## src/rtl/fetch_pc_unit.sv

```systemverilog
// Fetch-stage program counter and F/D pipeline register for the five-stage MIPS pipeline.
// Selects PC+4 or the D-stage redirect target and launches the fetched word into D.
module fetch_pc_unit #(
  parameter logic [31:0] RESET_PC = 32'h0000_3000,
  parameter logic [31:0] IM_BASE  = 32'h0000_3000,
  parameter logic [31:0] IM_LIMIT = 32'h0000_6FFC
) (
  input  logic        clk,
  input  logic        reset,
  input  logic        stall,
  input  logic        D_flush,
  input  logic        redirect_en,
  input  logic [31:0] redirect_PC,
  output logic [31:0] i_inst_addr,
  input  logic [31:0] i_inst_rdata,
  output logic [31:0] F_PC,
  output logic        F_AdEL,
  output logic [31:0] D_PC,
  output logic [31:0] D_Instr,
  output logic        D_valid,
  output logic        D_AdEL,
  output logic [31:0] fetch_cnt
);

  logic [31:0] f_pc_q,      f_pc_d;
  logic [31:0] d_pc_q,      d_pc_d;
  logic [31:0] d_instr_q,   d_instr_d;
  logic        d_valid_q,   d_valid_d;
  logic        d_adel_q,    d_adel_d;
  logic [31:0] fetch_cnt_q, fetch_cnt_d;
  logic        f_adel;

  assign f_adel = (f_pc_q[1:0] != 2'b00) || (f_pc_q < IM_BASE) || (f_pc_q > IM_LIMIT);

  always_comb begin
    // NOTE: every next-state signal takes its hold value first so no path leaves it unassigned (no latch).
    f_pc_d      = f_pc_q;
    d_pc_d      = d_pc_q;
    d_instr_d   = d_instr_q;
    d_valid_d   = d_valid_q;
    d_adel_d    = d_adel_q;
    fetch_cnt_d = fetch_cnt_q;
    // A stall freezes everything: redirect operands are stale and a flush must not drop the held D instruction.
    if (!stall) begin
      f_pc_d = redirect_en ? redirect_PC : f_pc_q + 32'd4;
      d_pc_d = f_pc_q;
      if (D_flush) begin
        d_instr_d = '0;
        d_valid_d = 1'b0;
        d_adel_d  = 1'b0;
      end else begin
        // A bad fetch address still launches, as a nop tagged with the address error.
        d_instr_d   = f_adel ? '0 : i_inst_rdata;
        d_valid_d   = 1'b1;
        d_adel_d    = f_adel;
        fetch_cnt_d = fetch_cnt_q + 32'd1;
      end
    end
  end

  // NOTE: state registers use non-blocking assignments so every register samples pre-edge values.
  always_ff @(posedge clk or posedge reset) begin
    if (reset) begin
      f_pc_q      <= RESET_PC;
      d_pc_q      <= '0;
      d_instr_q   <= '0;
      d_valid_q   <= 1'b0;
      d_adel_q    <= 1'b0;
      fetch_cnt_q <= '0;
    end else begin
      f_pc_q      <= f_pc_d;
      d_pc_q      <= d_pc_d;
      d_instr_q   <= d_instr_d;
      d_valid_q   <= d_valid_d;
      d_adel_q    <= d_adel_d;
      fetch_cnt_q <= fetch_cnt_d;
    end
  end

  assign F_PC        = f_pc_q;
  assign i_inst_addr = f_pc_q;
  assign F_AdEL      = f_adel;
  assign D_PC        = d_pc_q;
  assign D_Instr     = d_instr_q;
  assign D_valid     = d_valid_q;
  assign D_AdEL      = d_adel_q;
  assign fetch_cnt   = fetch_cnt_q;

endmodule

```

## config.mk

```make
export PLATFORM = asap7
export DESIGN_NAME = fetch_pc_unit
export DESIGN_NICKNAME = d
export VERILOG_FILES = /design/src/rtl/fetch_pc_unit.sv
export SDC_FILE = /design/constraint.sdc
export NUM_CORES = 1
export LEC_CHECK = 0
export BUFFER_PORTS_ARGS = -buffer_cell BUFx2_ASAP7_75t_R
export CAP_MARGIN = 30
export CORE_UTILIZATION = 57
export CORNER = TC
export CTS_CLUSTER_DIAMETER = 5
export DETAILED_ROUTE_END_ITERATION = 8
export PLACE_DENSITY = 0.89
export SLEW_MARGIN = 20
export SYNTH_ARGS = -nofsm -noshare
export SYNTH_HDL_FRONTEND = slang
export SYNTH_SLANG_ARGS = --single-unit
export TNS_END_PERCENT = 30
```

## constraint.sdc

```tcl
# times in ps, capacitances in fF
create_clock -name clk -period 1262 [get_ports clk]
set_input_delay 0 -clock clk [delete_from_list [all_inputs] [get_ports clk]]
set_output_delay 0 -clock clk [all_outputs]
set_load 0.5 [all_outputs]
```

==> results of run 1 <==
==> where the power goes <==
part	total, uW	internal, uW	switching, uW	leakage [uW]
clock network	123	68.1	54.8	0.00694
logic	90.8	48.8	42.0	0.0734
registers	126	111	15.3	0.0221
==> cell usage in the layout, fill, tap and decap left out, types with 24 or more instances in the layout <==
master / n
AO32x1: 34
OA21x2: 40
DFFASRHQNx1: 130
OR3x1: 35
BUFx2: 485
TIEHIx1: 130
INVx1: 138
NAND2x1: 38
AO21x1: 24
==> layer usage <==
metal | vias up | GRT usage (%) | wire (um)
M1 | 3223 | - | -
M2 | 4937 | 29.5 | 766
M3 | 1122 | 33.5 | 1700
M7 | - | 0 | 4
M4 | 233 | 5.36 | 489
M5 | 4 | 5.51 | 214
M6 | 2 | 0 | 0
==> how the worst max path moves through the flow <==
stage             start  endpoint  slack, ps  depth (start not counted)
3_3_place_gp   F_PC[11]  F_PC[28]        906                          5
2_1_floorplan     reset  F_PC[12]        765                          1
5_1_grt        F_PC[25]    F_AdEL        825                          5
6_report       F_PC[21]    F_AdEL        831                          5
3_5_place_dp   F_PC[11]  F_PC[28]        903                          5
4_1_cts        F_PC[25]    F_AdEL        850                          5
==> worst min-delay path, cell delays in order <==
cell    delay, ps
BUFx2          15
BUFx2          17
BUFx2          17
BUFx2          17
AO32x1         22
BUFx2          18
==> cells by family (layout without fill, tap and decap cells) <==
| logic type | Yosys count | in the layout | synth area share [%] |
|---|---|---|---|
| flip-flops | 130 | 130 | 50.7 |
| buffers and inverters | 209 | 661 | 11.8 |
| other | 1 | 130 | 0.0450 |
| AO/OA/AOI/OAI | 156 | 156 | 18.4 |
| XOR/XNOR | 26 | 26 | 4.38 |
| AND/OR/NAND/NOR | 153 | 153 | 14.7 |
==> what timing repair did <==
action,in CTS,in global routing
setup buffers,0,0
hold buffers,220,36
endpoints found under the hold margin,136,36
==> layout make-up <==
class	instances	area [um2]	share of cell area, %
sequential	130	49.3	34.9
multi-input combinational	335	36.3	25.8
timing repair buffer	491	36.0	25.5
inverter	139	6.12	4.34
tie	130	5.69	4.03
clock buffer	20	3.92	2.78
tap	96	2.80	1.98
clock inverter	11	0.962	0.682
==> metrics by stage <==
step,utilization [%],area (um2),hold WS [ps],std cells
after floorplan,-,103,8.13,804
after global placement,69.6,117,26.6,1065
after detailed placement,69.6,117,26.9,1065
after CTS,82.1,138,-12.0,1316
after global routing,83.6,141,2.43,1352
final,83.6,141,4.46,1352
==> registers in the layout (all words and copies together) (netlist names) <==
| signal | flops |
|---|---|
| D_Instr | 32 |
| D_PC | 32 |
| F_PC | 32 |
| fetch_cnt | 32 |
| D_AdEL | 1 |
| D_valid | 1 |
==> key figures, run 1 <==
Power and ir drop
  • Total Power: 340 uW
  • Cell Pwr Density: roughly 2400 nW/um2
  • Peak VDD IR: 1030 uV
  • Leak pwr: ~0.1 uW

Global routing
  • Gr ovfl total: 0
  • Vias in the first global route: roughly 8500
  • Global-route wire length before repair: 4.35 mm
  • GR Util All Layers: between 10% and 20%
  • Largest net degree at the start of global routing: 83

Critical path
  • R2r worst-path depth: 6
  • Startpoint Class: flip-flop
  • Crit end category: primary output
  • Worst path slowest cell: AND4x1
  • R2r startpoint: F_PC[11]
  • Worst path max stage delay: 115 ps
  • Worst R2R End: F_PC[28]
  • CP cell instances: AND4x1 > AND5x1 > AND4x1 > INVx1 > BUFx2
  • CP arrival: around 430 ps
  • Crit path required time: 1262 ps
  • Kind of critical path: reg2out
  • R2R setup slack: slightly below 900 ps
  • Most used cell, CP: AND4x1
  • Max Fanout on Critical Path: 33
  • Worst Path Buf+Inv: 2
  • Critical path's top delay family: simple AND/OR/NAND/NOR gates

Placed design
  • DP HPWL: roughly 1.7 mm
  • Place WS: between 900 and 1000 ps
  • GPL Wtd Cong: 0.593
  • Port bufs: around 230

CTS
  • Latest clock arrival within the worst-skew pair: roughly 85 ps
  • Root buffer cell: BUFx4
  • CTS H-tree lvls: 4
  • CTS Sinks: 130
  • Clock transition at path regs: 17 ps
  • Clk buf depth: 2
  • Total CTS buffers: 17
  • CTS tree: done

Synthesis
  • Count of cell types in the netlist: 35
  • Synth area leaders: DFFASRHQNx1 (51%), INVx1 (6.3%), BUFx2 (4.8%)
  • Synth Instances: roughly 680
  • Most common cell in the netlist: INVx1
  • Synth area leader: DFFASRHQNx1
  • Synth top area share: roughly half
  • Cell area after synthesis: ~97 um2
  • Seq/Total Area, Yosys: 50.7%
  • Synth Warn #: 1
  • Flops & latches, synth: 130
  • Ys flop type: DFFASRHQNx1
  • Post-synth top cells: INVx1 (139), DFFASRHQNx1 (130), BUFx2 (64)
  • Syn avg cell area: around 0.14 um2
  • Async S/R FF share, synth: 100%

STA
  • Final Setup Violations: 0
  • Slew Limit Fails: 0
  • Fin crit share: about a third
  • Setup TNS: 0 ps
  • Tmin final: between 400 and 500 ps
  • Slew @ Worst Pin: roughly 220 ps
  • Worst rel slew slack: 30.9%
  • Max Freq: roughly 2.3 GHz
  • Hold Vio Cnt, Final: 0
  • Final setup margin: 831 ps
  • Setup Skew: ~5.9 ps
  • RSZ-0062 raised after global routing: no

Detailed routing
  • First-pass iteration count of the detailed router: 4
  • Via Count: about 9500
  • Drt drc: 0
  • DRT iter0 DRCs: about 250
  • Routed vias/inst: around 7.0
  • Post-Route WL: 3.18 mm
  • Post-DR wirelength/cell: 2.35 um
  • Antenna viol nets, final: 0

Floorplanning
  • Core area: roughly 170 um2
  • Die height: about 15 um
  • Initial Util: between 50% and 60%
  • Placement Rows: between 40 and 50
  • IO Count: between 200 and 250
  • Die X: roughly 15 um
  • Die area: between 200 and 250 um2

Worst hold path
  • Hold Path Depth: 6
  • Worst Hold End: D_Instr[11]
  • Hold crit path type: in2reg
  • Hold Startpoint: i_inst_rdata[11]

Final layout
  • Share of layout cells above drive strength 1: 49.3%
  • Area Growth Syn to Fin: 45.2%
  • Final nets: 1313
  • Inserted Diodes: 0
  • # fillers: ~660

Run status
  • Status: finished clean

Run
  • Max_cap viols: 0
(Power assumes the default switching activity.)
==> run 2: changes to the inputs <==
- ABC_AREA: not set -> 1
- CORE_UTILIZATION: 57 -> 49
- PLACE_DENSITY: 0.89 -> 0.8
- clock period: 1262 -> 395 ps (I/O delays scaled with it)
==> key figures, run 2 <==
Final layout
  • Area Growth Syn to Fin: 40.4%
  • # fillers: about 1100
  • Most common cell after layout, fill and taps aside: BUFx2
  • Share of layout cells above drive strength 1: 41.7%
  • Final instance area: between 150 and 200 um2
  • Final Core Density: just over 70%
  • Inserted Diodes: 0
  • Final nets: 1508
  • Most frequent cells in the layout: BUFx2 (499), INVx1 (145), NOR2x1 (138)

Critical path
  • CP cell instances: INVx1 > AO21x1 > AND3x1 > NAND3x1 > BUFx6f > BUFx2
  • Critical path's top delay family: buffers and inverters
  • Max Fanout on Critical Path: 34
  • Startpoint Class: flip-flop
  • R2r worst-path depth: 8
  • Crit end category: primary output
  • CP arrival: between 300 and 400 ps
  • Worst path max stage delay: about 80 ps
  • Start point of the critical path: F_PC[13]
  • R2r startpoint: F_PC[3]
  • R2R setup slack: between 70 and 80 ps
  • CP Capture Point: F_AdEL
  • Crit path required time: 395 ps
  • WP depth: 6
  • Worst R2R End: F_PC[23]
  • Worst Path Buf+Inv: 3
  • Worst path slowest cell: DFFASRHQNx1
  • Kind of critical path: reg2out

Detailed routing
  • Antenna viol nets, final: 0
  • Via Count: 9656
  • Drt drc: 0
  • M2 wire length: ~990 um
  • Post-DR wirelength/cell: 1.87 um
  • WL M3: 1.47 mm
  • DRT iter0 DRCs: 103
  • WL M4: approximately 370 um
  • First-pass iteration count of the detailed router: 4
  • Post-Route WL: around 2.9 mm
  • Routed vias/inst: ~6.2

Floorplanning
  • Placement Rows: 55
  • Initial Util: between 50% and 60%
  • Die X: around 17 um
  • Die height: 17.2 um
  • IO Count: 232
  • Die area: about 300 um2
  • Core area: 225 um2

Synthesis
  • Synth Warn #: 1
  • Async S/R FF share, synth: 100%
  • Post-synth top cells: INVx1 (147), NOR2x1 (138), DFFASRHQNx1 (130)
  • Cell area after synthesis: 113 um2
  • Synth Instances: 856
  • Synth top area share: 43.6%
  • Synth area leaders: DFFASRHQNx1 (44%), NOR2x1 (11%), NAND2x1 (8.5%)
  • Most common cell in the netlist: INVx1
  • Count of cell types in the netlist: 26
  • Flops & latches, synth: 130
  • Seq/Total Area, Yosys: between 40% and 50%
  • Syn avg cell area: around 0.13 um2
  • Ys flop type: DFFASRHQNx1
  • Synth area leader: DFFASRHQNx1

CTS
  • CTS Sinks: 130
  • Clk buf depth: 2
  • Resized cells post-CTS: 0
  • CTS Hold Bufs: 260
  • Total CTS buffers: 17
  • Latest clock arrival within the worst-skew pair: roughly 84 ps
  • Post-CTS Setup Inserts: 0
  • CTS tree: done
  • CTS H-tree lvls: 4
  • Root buffer cell: BUFx4
  • Clock transition at path regs: between 15 and 20 ps

Global routing
  • GR Util All Layers: a little under an eighth
  • Gr ovfl total: 0
  • Vias in the first global route: a little over 9000
  • Global-route wire length before repair: between 4 and 5 mm
  • Largest net degree at the start of global routing: 67

Power and ir drop
  • Peak VDD IR: roughly 3700 uV
  • Leak pwr: between 0.1 and 0.15 uW
  • Cell Pwr Density: just under 7000 nW/um2

STA
  • Slew @ Worst Pin: about 250 ps
  • Tmin final: ~350 ps
  • RSZ-0062 raised after global routing: no
  • Hold Vio Cnt, Final: 0
  • Fin crit share: 89.7%
  • Slew Limit Fails: 0
  • Max Freq: around 2.8 GHz
  • Setup TNS: 0 ps
  • Worst rel slew slack: around 23%
  • Setup Skew: about 6.0 ps
  • Final Setup Violations: 0

Run status
  • Status: finished clean

Placed design
  • GPL Wtd Cong: 0.576
  • DP HPWL: about 1.9 mm
  • Port bufs: approximately 230
  • Post-DP Area: 134 um2

Worst hold path
  • Hold crit path type: in2reg

Run
  • Max_cap viols: 0
[run 2: worst min-delay path, delay by kind of cell]
kind	cells	cell delay [ps]
AO/OA/AOI/OAI	2	15
buffers and inverters	5	85
[run 2: layer usage]
layer | track usage [%] | vias up | share of wire [%]
M7 | 0 | - | 0
M6 | 0 | 0 | 0
M5 | 2.82 | 0 | 3.0
M4 | 4.16 | 127 | 13
M3 | 24.5 | 751 | 50
M2 | 26.6 | 5122 | 34
M1 | - | 3656 | -
[run 2: kinds of logic (layout without fill, tap and decap cells)]
| kind of cell | after synthesis | count (layout) | share of synthesized area [%] |
|---|---|---|---|
| simple gates | 307 | 307 | 25.0 |
| buf+inv | 221 | 687 | 10.7 |
| flops | 130 | 130 | 43.6 |
| xor+xnor | 21 | 21 | 2.98 |
| other cells | 1 | 130 | 0.0387 |
| compound gates | 176 | 176 | 17.7 |
[run 2: how the worst min path moves through the flow]
stage,start,end,cells past startpoint
2_1_floorplan,redirect_PC[18],F_PC[18],2
3_3_place_gp,redirect_PC[29],F_PC[29],3
3_5_place_dp,redirect_PC[28],F_PC[28],3
4_1_cts,redirect_PC[22],F_PC[22],7
5_1_grt,redirect_PC[29],F_PC[29],7
6_report,redirect_PC[29],F_PC[29],7
[run 2: cell type report]
type                    instances  area, um2  area share (%)
inverters                     151       6.72            4.23
flip-flops and latches        130       49.3            31.0
clock inverters                 6      0.496           0.312
multi-input cells             504       51.7            32.6
well taps                     110       3.21            2.02
tie cells                     130       5.69            3.58
clock buffers                  25       4.68            2.95
repair buffers                505       37.0            23.3
[run 2: power breakdown]
group / leakage [uW] / switching (uW) / internal [uW] / total (uW)
Combinational: 0.0888 / 159 / 156 / 315
Clock: 0.00744 / 159 / 247 / 406
Sequential: 0.0209 / 49.8 / 330 / 380
[run 2: per-stage QoR]
stage | hold WS [ps] | instances | worst slack, ps | total power [uW]
final | 2.90 | 1561 | 40.7 | 1100
after global routing | 0.0307 | 1561 | 30.9 | 1140
after CTS | -2.81 | 1554 | 51.9 | 1100
after detailed placement | 22.9 | 1263 | 96.2 | 650
after global placement | 22.6 | 1263 | 98.9 | 648
after floorplan | 3.99 | 985 | 123 | 570
